<file path="src/rtl/mem_seq_pkg.sv">
// Shared types and constants for the byte-serial memory access sequencer.
package mem_seq_pkg;

  localparam int ADDRESS_WIDTH = 32;
  localparam int DATA_WIDTH    = 32;
  localparam int BYTE_WIDTH    = 8;
  localparam int LANES         = DATA_WIDTH / BYTE_WIDTH;
  localparam int IDX_WIDTH     = $clog2(LANES);

  typedef enum logic [1:0] {
    SIZE_B    = 2'b00,
    SIZE_H    = 2'b01,
    SIZE_W    = 2'b10,
    SIZE_RSVD = 2'b11
  } size_e;

  typedef enum logic [1:0] {
    IDLE   = 2'b00,
    ACCESS = 2'b01,
    RESP   = 2'b10
  } state_e;

  // Index of the final byte access for a given request size.
  function automatic logic [IDX_WIDTH-1:0] last_index(input size_e size);
    case (size)
      SIZE_B:  last_index = IDX_WIDTH'(0);
      SIZE_H:  last_index = IDX_WIDTH'(1);
      default: last_index = IDX_WIDTH'(LANES - 1);
    endcase
  endfunction

endpackage

</file>
<file path="src/rtl/mem_access_sequencer_if.sv">
// Core-side request/response channel of the memory access sequencer.
interface mem_access_sequencer_if;
  import mem_seq_pkg::*;

  logic                     req_valid;
  logic                     req_ready;
  logic                     req_we;
  logic [1:0]               req_size;
  logic                     req_unsigned;
  logic [ADDRESS_WIDTH-1:0] req_addr;
  logic [DATA_WIDTH-1:0]    req_wdata;
  logic                     rsp_valid;
  logic                     rsp_ready;
  logic [DATA_WIDTH-1:0]    rsp_rdata;
  logic                     rsp_err;

  // Core / pipeline side.
  modport master (
    output req_valid, req_we, req_size, req_unsigned, req_addr, req_wdata, rsp_ready,
    input  req_ready, rsp_valid, rsp_rdata, rsp_err
  );

  // Sequencer side.
  modport slave (
    input  req_valid, req_we, req_size, req_unsigned, req_addr, req_wdata, rsp_ready,
    output req_ready, rsp_valid, rsp_rdata, rsp_err
  );

endinterface

</file>
<file path="src/rtl/mem_access_sequencer_load_extend.sv">
// Sign/zero extension of the assembled little-endian load buffer.
module load_extend
  import mem_seq_pkg::*;
(
  input  logic [DATA_WIDTH-1:0] buffer,
  input  size_e                 size,
  input  logic                  is_unsigned,
  output logic [DATA_WIDTH-1:0] ext
);

  // Replicate the top bit of the loaded width unless zero-extension is asked for.
  always_comb begin
    ext = '0;
    case (size)
      SIZE_B: ext = {{(DATA_WIDTH-BYTE_WIDTH){~is_unsigned & buffer[BYTE_WIDTH-1]}},
                     buffer[BYTE_WIDTH-1:0]};
      SIZE_H: ext = {{(DATA_WIDTH-2*BYTE_WIDTH){~is_unsigned & buffer[2*BYTE_WIDTH-1]}},
                     buffer[2*BYTE_WIDTH-1:0]};
      SIZE_W: ext = buffer;
      default: ext = '0;
    endcase
  end

endmodule

</file>
<file path="src/rtl/mem_access_sequencer.sv">
// Splits 32-bit loads/stores into 1/2/4 little-endian byte accesses on the
// byte-wide data memory port and returns one (extended) response.
//
// state  | meaning
// IDLE   | ready for a request; memory port parked (we=0, addr=0)
// ACCESS | one byte access per cycle, index 0..N-1
// RESP   | response held until consumed
module mem_access_sequencer
  import mem_seq_pkg::*;
(
  input  logic                     clk,
  input  logic                     rst_n,
  mem_access_sequencer_if.slave    core,
  output logic [ADDRESS_WIDTH-1:0] mem_addr,
  output logic                     mem_we,
  output logic [BYTE_WIDTH-1:0]    mem_wd,
  input  logic [BYTE_WIDTH-1:0]    mem_rd
);

  state_e                   state_q;
  logic [IDX_WIDTH-1:0]     idx_q;
  logic [IDX_WIDTH-1:0]     idx_nxt;
  logic                     we_q;
  size_e                    size_q;
  logic                     uns_q;
  logic [ADDRESS_WIDTH-1:0] addr_q;
  logic [DATA_WIDTH-1:0]    wdata_q;
  logic [DATA_WIDTH-1:0]    buf_q;
  logic [DATA_WIDTH-1:0]    buf_nxt;
  logic [DATA_WIDTH-1:0]    ext_data;
  size_e                    req_size_e;

  assign req_size_e = size_e'(core.req_size);
  assign idx_nxt    = idx_q + IDX_WIDTH'(1);

  // Load buffer including the byte being read this cycle, so the final
  // response can be registered on the same edge as the last access.
  always_comb begin
    buf_nxt = buf_q;
    if (!we_q) begin
      buf_nxt[BYTE_WIDTH*idx_q +: BYTE_WIDTH] = mem_rd;
    end
  end

  load_extend u_load_extend (
    .buffer      (buf_nxt),
    .size        (size_q),
    .is_unsigned (uns_q),
    .ext         (ext_data)
  );

  // Sequencer FSM with registered memory-port and response outputs.
  always_ff @(posedge clk) begin
    if (!rst_n) begin
      state_q        <= IDLE;
      idx_q          <= '0;
      we_q           <= 1'b0;
      size_q         <= SIZE_B;
      uns_q          <= 1'b0;
      addr_q         <= '0;
      wdata_q        <= '0;
      buf_q          <= '0;
      mem_addr       <= '0;
      mem_we         <= 1'b0;
      mem_wd         <= '0;
      core.req_ready <= 1'b1;
      core.rsp_valid <= 1'b0;
      core.rsp_err   <= 1'b0;
      core.rsp_rdata <= '0;
    end else begin
      case (state_q)
        IDLE: begin
          if (core.req_valid) begin
            we_q           <= core.req_we;
            size_q         <= req_size_e;
            uns_q          <= core.req_unsigned;
            addr_q         <= core.req_addr;
            wdata_q        <= core.req_wdata;
            idx_q          <= '0;
            buf_q          <= '0;
            core.req_ready <= 1'b0;
            if (req_size_e == SIZE_RSVD) begin
              state_q        <= RESP;
              core.rsp_valid <= 1'b1;
              core.rsp_err   <= 1'b1;
              core.rsp_rdata <= '0;
            end else begin
              state_q  <= ACCESS;
              mem_addr <= core.req_addr;
              mem_we   <= core.req_we;
              mem_wd   <= core.req_wdata[BYTE_WIDTH-1:0];
            end
          end
        end
        ACCESS: begin
          buf_q <= buf_nxt;
          if (idx_q == last_index(size_q)) begin
            state_q        <= RESP;
            mem_addr       <= '0;
            mem_we         <= 1'b0;
            mem_wd         <= '0;
            core.rsp_valid <= 1'b1;
            core.rsp_err   <= 1'b0;
            core.rsp_rdata <= we_q ? '0 : ext_data;
          end else begin
            idx_q    <= idx_nxt;
            // Address arithmetic wraps naturally at the top of the space.
            mem_addr <= addr_q + ADDRESS_WIDTH'(idx_nxt);
            mem_wd   <= wdata_q[BYTE_WIDTH*idx_nxt +: BYTE_WIDTH];
          end
        end
        RESP: begin
          if (core.rsp_ready) begin
            state_q        <= IDLE;
            core.rsp_valid <= 1'b0;
            core.rsp_err   <= 1'b0;
            core.rsp_rdata <= '0;
            core.req_ready <= 1'b1;
          end
        end
        default: begin
          state_q        <= IDLE;
          core.req_ready <= 1'b1;
          mem_we         <= 1'b0;
          mem_addr       <= '0;
        end
      endcase
    end
  end

endmodule

</file>
<file path="src/flat_wrapper.sv">
// flat-port wrapper written by rule: the top's interface ports become plain ports
module mem_access_sequencer_flat import mem_seq_pkg::*;
  (clk, rst_n, mem_addr, mem_we, mem_wd, mem_rd, core_req_valid, core_req_we, core_req_size, core_req_unsigned, core_req_addr, core_req_wdata, core_rsp_ready, core_req_ready, core_rsp_valid, core_rsp_rdata, core_rsp_err);
  mem_access_sequencer_if core_i ();
  input  logic clk;
  input  logic rst_n;
  output logic [ADDRESS_WIDTH-1:0] mem_addr;
  output logic mem_we;
  output logic [BYTE_WIDTH-1:0] mem_wd;
  input  logic [BYTE_WIDTH-1:0] mem_rd;
  input wire logic [$bits(core_i.req_valid)-1:0] core_req_valid;
  input wire logic [$bits(core_i.req_we)-1:0] core_req_we;
  input wire logic [$bits(core_i.req_size)-1:0] core_req_size;
  input wire logic [$bits(core_i.req_unsigned)-1:0] core_req_unsigned;
  input wire logic [$bits(core_i.req_addr)-1:0] core_req_addr;
  input wire logic [$bits(core_i.req_wdata)-1:0] core_req_wdata;
  input wire logic [$bits(core_i.rsp_ready)-1:0] core_rsp_ready;
  output wire logic [$bits(core_i.req_ready)-1:0] core_req_ready;
  output wire logic [$bits(core_i.rsp_valid)-1:0] core_rsp_valid;
  output wire logic [$bits(core_i.rsp_rdata)-1:0] core_rsp_rdata;
  output wire logic [$bits(core_i.rsp_err)-1:0] core_rsp_err;
  assign core_i.req_valid = core_req_valid;
  assign core_i.req_we = core_req_we;
  assign core_i.req_size = core_req_size;
  assign core_i.req_unsigned = core_req_unsigned;
  assign core_i.req_addr = core_req_addr;
  assign core_i.req_wdata = core_req_wdata;
  assign core_i.rsp_ready = core_rsp_ready;
  assign core_req_ready = core_i.req_ready;
  assign core_rsp_valid = core_i.rsp_valid;
  assign core_rsp_rdata = core_i.rsp_rdata;
  assign core_rsp_err = core_i.rsp_err;
  mem_access_sequencer u_core (.clk(clk), .rst_n(rst_n), .core(core_i), .mem_addr(mem_addr), .mem_we(mem_we), .mem_wd(mem_wd), .mem_rd(mem_rd));
endmodule
</file>
<file path="config.mk">
export PLATFORM = ihp-sg13g2
export DESIGN_NAME = mem_access_sequencer_flat
export DESIGN_NICKNAME = d
export VERILOG_FILES = /design/src/rtl/mem_seq_pkg.sv /design/src/rtl/mem_access_sequencer_if.sv /design/src/rtl/mem_access_sequencer_load_extend.sv /design/src/rtl/mem_access_sequencer.sv /design/src/flat_wrapper.sv
export SDC_FILE = /design/constraint.sdc
export NUM_CORES = 1
export LEC_CHECK = 0
export BUFFER_PORTS_ARGS = -buffer_cell sg13g2_buf_2
export CORE_MARGIN = 24
export CORE_UTILIZATION = 52
export CTS_CLUSTER_SIZE = 6
export DETAILED_ROUTE_END_ITERATION = 6
export GPL_TIMING_DRIVEN = 0
export PLACE_DENSITY = 0.85
export SLEW_MARGIN = 25
export SYNTH_ARGS = -nofsm -noshare
export SYNTH_HDL_FRONTEND = slang
export SYNTH_SLANG_ARGS = --single-unit
</file>
<file path="constraint.sdc">
create_clock -name clk -period 1.3 [get_ports clk]
set_input_delay 0.065 -clock clk [delete_from_list [all_inputs] [get_ports clk]]
set_output_delay 0.065 -clock clk [all_outputs]
set_load 0.005 [all_outputs]
</file>
==> results of run 1 <==
[through the flow]
| stage | setup TNS (ns) | cell area, sq um | cells |
|---|---|---|---|
| 2_1_floorplan | 0 | 18540 | 1249 |
| 3_3_place_gp | -11.02 | 19870 | 1396 |
| 3_5_place_dp | -70.27 | 20440 | 1474 |
| 4_1_cts | -1.340 | 24580 | 1641 |
| 5_1_grt | -18.94 | 26160 | 1693 |
| 6_report | -13.72 | 26160 | 1693 |
[power by group through the flow]
| stage | logic [mW] | registers, mW | clock network [mW] |
|---|---|---|---|
| global route | 3.02 | 8.28 | 5.87 |
| global placement | 1.60 | 8.25 | 0 |
| CTS | 2.27 | 8.21 | 5.49 |
| floorplan | 1.01 | 8.22 | 0 |
| detailed placement | 1.77 | 8.27 | 0 |
| finish | 2.89 | 8.26 | 5.66 |
[how the worst min path moves through the flow]
stage                             from                 end  slack, ns  cells past startpoint
finish                       mem_rd[0]    u_core.buf_q[24]       0.04                      3
global route                 mem_rd[0]    u_core.buf_q[24]       0.03                      3
CTS                          mem_rd[1]    u_core.buf_q[25]       0.01                      3
detailed placement  core_req_wdata[12]  u_core.wdata_q[12]       0.24                      3
global placement    core_req_wdata[12]  u_core.wdata_q[12]       0.24                      3
floorplan             core_req_addr[0]    u_core.addr_q[0]       0.17                      2
[final cells by class]
type | instances | area [sq um]
multi-input combinational | 768 | 7982
timing repair buffer | 404 | 5235
buffer | 86 | 1130
fill | 994 | 6160
clock buffer | 49 | 1504
sequential | 180 | 8852
clock inverter | 12 | 65.32
tie | 180 | 1306
inverter | 14 | 85.28
[layer usage]
metal	global-route usage [%]	vias up	share of wire [%]
Metal1	-	4948	-
Metal2	32.46	5477	43
Metal3	18.64	1370	38
Metal4	2.398	92	19
Metal5	0.1129	-	0.85
[worst reg2reg max path, stage delays in order (launching register included)]
cell and delay [ns]:
dfrbpq_2 0.23, o21ai_1 0.14, a221oi_1 0.25, buf_2 0.16
buf_8 0.10, buf_8 0.08, buf_16 0.07, buf_16 0.07
nand4_1 0.16, xor2_1 0.15, o21ai_1 0.09
[cells in the final DEF, fill, tap and decap left out, types with 16 or more instances in the layout]
cell / instances
nand3_1: 77
dfrbpq_2: 19
and2_1: 20
a22oi_1: 42
buf_2: 201
dlygate4sd3_1: 72
nand4_1: 32
buf_4: 21
a21oi_1: 110
nor3_2: 16
buf_16: 38
a21oi_2: 28
nor2_1: 54
inv_1: 23
nand2_2: 46
o21ai_1: 55
buf_1: 125
buf_8: 82
dfrbpq_1: 161
mux2_1: 31
nand2_1: 148
tiehi: 180
[kinds of logic (layout without fill, tap and decap cells)]
| kind of cell | after synthesis | after routing | share of synthesized area (%) |
|---|---|---|---|
| AOI/OAI and AO/OA | 254 | 254 | 14.26 |
| xor gates and xnor gates | 17 | 17 | 1.432 |
| buffers and inverters | 121 | 565 | 5.389 |
| DFF | 180 | 180 | 51.16 |
| muxes | 40 | 40 | 5.137 |
| other | 1 | 180 | 0.04210 |
| and+or+nand+nor | 457 | 457 | 22.58 |
[flip-flops by register name, indices dropped and copies added, names as in the netlist]
signal / cells
u_core.addr_q: 32
u_core.buf_q: 32
u_core.core.rsp_rdata: 32
u_core.mem_addr: 32
u_core.wdata_q: 32
u_core.mem_wd: 8
u_core.idx_q: 2
u_core.size_q: 2
u_core.state_q: 2
u_core.core.req_ready: 1
u_core.core.rsp_err: 1
u_core.core.rsp_valid: 1
u_core.mem_we: 1
u_core.uns_q: 1
u_core.we_q: 1
[repair_timing]
action | 4_1_cts | 5_1_grt
hold endpoints to repair | 105 | 0
setup endpoints to repair | 171 | 168
resized for setup | 191 | 214
hold buffers | 72 | 0
setup buffers | 45 | 64
pin swaps | 50 | 103
==> summary.md, run 1 <==
| Metric | Value |
|---|---|
| Worst Hold Class | primary input to register |
| Synth Cell Area | 17,240 sq um |
| Antenna Nets Post-Route | 0 |
| Max Cap Viol | 0 |
| Clock buffer depth | 3 |
| # IOs | 156 |
| Clock network power share | 33.7% |
| Total CTS buffers | 49 |
| CTS H-tree lvls | 5 |
| Worst-path clk slew | 0.03 ns |
| Largest net degree at the start of global routing | 17 |
| Starting density of the core | 53.34% |
| Metal4 Wirelength | 12,140 microns |
| DRT Metal2 WL | 27,710 microns |
| Endpoint class of the critical path | register |
| Port bufs | 147 |
| Leakage | 676.8 nW |
| Main synth FF type | dfrbpq_1 |
| Reg-to-reg endpoint | u_core.mem_addr[17] |
| Mapped Cells | 1,070 |
| R2R setup slack | -0.33 ns |
| Overflow after GRT | 0 |
| CP Cell Sequence | o21ai_1, a221oi_1, buf_2, buf_8, buf_8, buf_16, buf_16, nand4_1, xor2_1, o21ai_1 |
| Switch share | 22.27% |
| Levels on crit path | 10 |
| Number of antenna violations at the first check in global routing | 0 |
| Tot GR Track Use | 12.96% |
| Critical path class | register to register |
| Dpl ws | -0.7453 ns |
| Die Area | 52,930 sq um |
| Sequential power share | 49.2% |
| Startpoint types | register |
| Placer Congestion | 0.5250 |
| NetSw | 3.743 mW |
| DRT Pass-1 Iters | 5 |
| Core Area | 32,320 sq um |
| Clock sink total | 180 |
| Chip height | 230.1 microns |
| Critical R2R Launch | u_core.addr_q[0] |
| Die span in x | 230.1 microns |
| Synth Register Bits | 180 |
| Slack of the critical path | -0.3338 ns |
| CP Buf/Inv Count | 5 |
| Synth cell types | 32 |
| WL/cell | 38.36 microns |
| Tmin final | 1.634 ns |
| Slowest stage delay, CP | 0.25 ns |
| Crit. Startpoint | u_core.addr_q[0] |
| Max Fclk | 0.6121 GHz |
| First-pass GRT wire length | 77,180 microns |
| Largest cells by area after synthesis | dfrbpq_1, nand2_1, a21oi_1 |
| Crit path to | u_core.mem_addr[17] |
| Hold Fails Final Rpt | 0 |
| Final wirelength | 64,950 microns |
| Area fraction of the dominant cell type after synthesis | 51.16% |
| Iter 0 DRT Violations | 1,307 |
| RSZ-0062 raised after global routing | true |
| Combinational Power Share | 17.2% |
| Via count | 11,890 |
| Status | complete, but fails checks |
| Synthesis-to-finish area growth | 51.75% |
| PwrDens | 642.4 nW/um^2 |
| Setup violators final | 118 |
| Num tapcells | 0 |
| Ys Warns | 1 |
| Synth area leader | dfrbpq_1 |
| Worst EP arrival | 1.88 ns |
| DRC viols | 0 |
| Least-Margin Pin Slew | 0.3549 ns |
| Critical path's slowest cell | a221oi_1 |
| CTS tree | done |
| Clock latency at the later pin of the worst-skew pair | 0.38 ns |
| Int Pwr | 13.06 mW |
| Finished Core Util | 80.94% |
| Metal3 WL | 24,550 microns |
| Worst Skew | 0.009696 ns |
| Failing checks | fanout limit, setup timing |
| Clock Tree Root | buf_8 |
| Reg2reg path depth | 10 |
| Register area share after synthesis | 51.16% |
| Rel. slew slack | 85.85% |
| Final #Nets | 1,763 |
| Max-fanout violation count | 1 |
| Peak supply drop | 16.94 mV |
| Fin Hold WS | 0.04459 ns |
| CP required | 1.55 ns |
| Antenna Cells | 0 |
| Total power | 16.81 mW |
| Cell with the most instances after synthesis | nand2_1 |
| Avg Cell Area, Syn | 16.11 sq um |
| Final Cycle Share | 125.7% |
| Most common library cells after synthesis | nand2_1, dfrbpq_1, a21oi_1, nand3_1, buf_1 |
| Cell Rows | 47 |
| Share of cells above drive strength 1 | 28.23% |
| Number of max-slew violations in the final report | 0 |
| Vias in the first global route | 10,290 |
| Drt via density | 7.021 |
| Post-DP HPWL | 35,520 microns |
| CP max FO | 8 |
| Worst path top cell family by delay | buffers and inverters |
(Power assumes the default switching activity.)
==> run 2: changes to the inputs <==
SYNTH_HIERARCHICAL = 1   (was default)
==> run 2 against run 1 <==
Effect of this change: the run still ends with fanout limit, setup timing unresolved; die area up 0.12%; via count down 12%; synthesized cell count fell by 2.9%; cell count fell by 3.8%; largest power group unchanged.
==> summary.md, run 2 <==
| Metric | Value |
|---|---|
| Status | complete, but fails checks (unchanged) |
| Failing checks | fanout limit, setup timing (unchanged) |
| Leakage | 697.5 nW (was 676.8 nW) |
| Register area share after synthesis | 51.08% (was 51.16%) |
| Via count | 10,510 (was 11,890) |
| First-pass GRT wire length | 75,040 microns (was 77,180 microns) |
| Synth area leader | dfrbpq_1 (unchanged) |
| Worst EP arrival | 1.85 ns (was 1.88 ns) |
| Tmin final | 1.609 ns (was 1.634 ns) |
| Final Cycle Share | 123.8% (was 125.7%) |
| Main synth FF type | dfrbpq_1 (unchanged) |
| Iter 0 DRT Violations | 849 (was 1,307) |
| Drt via density | 6.454 (was 7.021) |
| Reg2reg path depth | 11 (was 10) |
| WL/cell | 32.54 microns (was 38.36 microns) |
| Most common library cells after synthesis | dfrbpq_1, nand2_1, nand3_1, a21oi_1, o21ai_1 (was nand2_1, dfrbpq_1, a21oi_1, nand3_1, buf_1) |
| Synth cell types | 36 (was 32) |
| Endpoint class of the critical path | register (unchanged) |
| Synthesis-to-finish area growth | 44.74% (was 51.75%) |
| Num tapcells | 0 (unchanged) |
| DRC viols | 0 (unchanged) |
| Slack of the critical path | -0.3095 ns (was -0.3338 ns) |
| Commonest non-fill, non-tap cell in the layout | buf_2 (unchanged) |
| Max Fclk | 0.6213 GHz (was 0.6121 GHz) |
| Synth Register Bits | 180 (unchanged) |
| Antenna Cells | 0 (unchanged) |
| CTS tree | done (unchanged) |
| R2R setup slack | -0.31 ns (was -0.33 ns) |
| Die span in x | 230.2 microns (was 230.1 microns) |
| Chip height | 230.2 microns (was 230.1 microns) |
| Final #Nets | 1,699 (was 1,763) |
| Starting density of the core | 53.42% (was 53.34%) |
| Placer Congestion | 0.5298 (was 0.5250) |
| Cell Rows | 47 (unchanged) |
| Largest cells by area after synthesis | dfrbpq_1, nand3_1, nand2_1 (was dfrbpq_1, nand2_1, a21oi_1) |
| Overflow after GRT | 0 (unchanged) |
| Commonest cells after routing, fill and taps aside | buf_2, tiehi, dfrbpq_1, nand3_1, nand2_1 (was buf_2, tiehi, dfrbpq_1, nand2_1, buf_1) |
| Avg Cell Area, Syn | 16.62 sq um (was 16.11 sq um) |
| Vias in the first global route | 10,130 (was 10,290) |
| Dpl cells | 1,458 (was 1,474) |
| Share of cells above drive strength 1 | 23.33% (was 28.23%) |
| Placed cell area | 20,620 sq um (was 20,440 sq um) |
| Worst Skew | 0.01053 ns (was 0.009696 ns) |
| Fin cells | 1,629 (was 1,693) |
| Mapped Cells | 1,039 (was 1,070) |
| CP required | 1.54 ns (was 1.55 ns) |
| Worst Hold Class | primary input to register (unchanged) |
| Max-fanout violation count | 1 (unchanged) |
| Synth Cell Area | 17,260 sq um (was 17,240 sq um) |
| Number of antenna violations at the first check in global routing | 0 (unchanged) |
| Reg-to-reg endpoint | u_core/mem_addr[11] (was u_core.mem_addr[17]) |
| Post-DP HPWL | 35,110 microns (was 35,520 microns) |
| Port bufs | 153 (was 147) |
| Startpoint types | register (unchanged) |
| Clock Tree Root | buf_8 (unchanged) |
| Worst-path clk slew | 0.03 ns (about the same) |
| Crit. Startpoint | u_core/idx_q[0] (was u_core.addr_q[0]) |
| Critical path class | register to register (unchanged) |
| # IOs | 156 (unchanged) |
| RSZ-0062 raised after global routing | true (unchanged) |
| Max Cap Viol | 0 (unchanged) |
| Peak supply drop | 14.97 mV (was 16.94 mV) |
| Rel. slew slack | 88.41% (was 85.85%) |
| Area fraction of the dominant cell type after synthesis | 51.08% (was 51.16%) |
| Number of max-slew violations in the final report | 0 (unchanged) |
| Tot GR Track Use | 12.56% (was 12.96%) |
| Clock buffer depth | 3 (unchanged) |
| Hold Fails Final Rpt | 0 (unchanged) |
| Largest net degree at the start of global routing | 17 (unchanged) |
| Least-Margin Pin Slew | 0.2906 ns (was 0.3549 ns) |
| Total CTS buffers | 49 (unchanged) |
| Die Area | 53,000 sq um (was 52,930 sq um) |
| CP max FO | 3 (was 8) |
| DRT Pass-1 Iters | 4 (was 5) |
| Finished Cell Area | 24,990 sq um (was 26,160 sq um) |
| Final wirelength | 53,000 microns (was 64,950 microns) |
| Cell with the most instances after synthesis | dfrbpq_1 (was nand2_1) |
| Setup_tns | -13.91 ns (was -13.72 ns) |
| Critical R2R Launch | u_core/idx_q[0] (was u_core.addr_q[0]) |
| Clock latency at the later pin of the worst-skew pair | 0.38 ns (about the same) |
| Setup violators final | 77 (was 118) |
| Ys Warns | 5 (was 1) |
| Dpl ws | -1.013 ns (was -0.7453 ns) |
| Total power | 16.35 mW (was 16.81 mW) |
| PwrDens | 654.2 nW/um^2 (was 642.4 nW/um^2) |
| Crit path to | u_core/mem_addr[11] (was u_core.mem_addr[17]) |
| CTS H-tree lvls | 5 (unchanged) |
| Clock sink total | 180 (unchanged) |
| Core Area | 32,320 sq um (unchanged) |
| Antenna Nets Post-Route | 0 (unchanged) |
-- run 2: cell types whose count changed in the layout (fill, tap and decap cells not counted), sizes merged, moves of 7 or more --
cell,before,now
nand2,194,131
nand3,77,119
o21ai,55,92
a21oi,138,102
buf,467,436
nand4,32,16
nor3,23,9
a21o,13,25
xnor2,5,17
and2,24,15
or2,10,2
and4,0,7
-- run 2: layer usage --
| layer | wire (microns) | global-route usage (%) |
|---|---|---|
| Metal2 | 25860 | 32.26 |
| Metal3 | 21030 | 18.00 |
| Metal4 | 5951 | 1.713 |
| Metal5 | 158 | 0 |
-- run 2: cell type report --
cell class              instances  area [sq um]
clock inverters                12         65.32
clock buffers                  49          1504
fillers                      1197          7332
inverters                      14         85.28
tie cells                     180          1306
plain buffers                  96          1096
multi-input cells             737          7644
repair buffers                361          4454
flip-flops and latches        180          8833
-- run 2: where the power goes --
| part | switching (mW) | internal (mW) |
|---|---|---|
| Sequential | 0.182 | 7.98 |
| Combinational | 1.38 | 1.24 |
| Clock | 1.88 | 3.68 |
-- run 2: critical path, cell delays in order, from the launching register on --
cell      delay [ns]
dfrbpq_2        0.19
buf_8           0.07
o21ai_1         0.06
a221oi_1        0.21
buf_2           0.18
buf_2           0.11
buf_8           0.08
nand3_1         0.17
buf_1           0.13
nor4_2          0.10
o21ai_1         0.10
a21oi_1         0.08
-- run 2: how the worst min path moves through the flow --
stage                                  start                  to  slack (ns)  cells after the start
after detailed placement  core_req_wdata[28]  u_core/wdata_q[28]        0.24                      3
after global placement    core_req_wdata[11]  u_core/wdata_q[11]        0.24                      3
final                              mem_rd[6]    u_core/buf_q[30]        0.05                      4
after floorplan             core_req_addr[8]    u_core/addr_q[8]        0.17                      2
after global routing               mem_rd[6]    u_core/buf_q[30]        0.03                      4
after CTS                          mem_rd[6]    u_core/buf_q[30]        0.02                      4
-- run 2: what timing repair did --
action,CTS,global route
pin swaps,75,62
hold endpoints to repair,107,0
hold buffers,70,0
endpoints found under the setup margin,177,164
resized for setup,183,67
setup buffers,30,36
-- run 2: metrics by stage --
stage | hold WS, ns | utilization, %
global placement | 0.2409 | 61.84
global route | 0.02925 | 77.31
floorplan | 0.1743 | -
detailed placement | 0.2425 | 63.79
finish | 0.05333 | 77.31
CTS | 0.02494 | 75.71
-- run 2: kinds of logic (layout without fill, tap and decap cells) --
| family | count (synthesis) | after routing | synth area share, % |
|---|---|---|---|
| and+or+nand+nor | 388 | 388 | 19.38 |
| AOI/OAI and AO/OA | 279 | 279 | 16.12 |
| DFF | 180 | 180 | 51.08 |
| buffers and inverters | 121 | 532 | 5.676 |
| muxes | 42 | 42 | 5.339 |
| xor gates and xnor gates | 28 | 28 | 2.354 |
| other | 1 | 180 | 0.04204 |
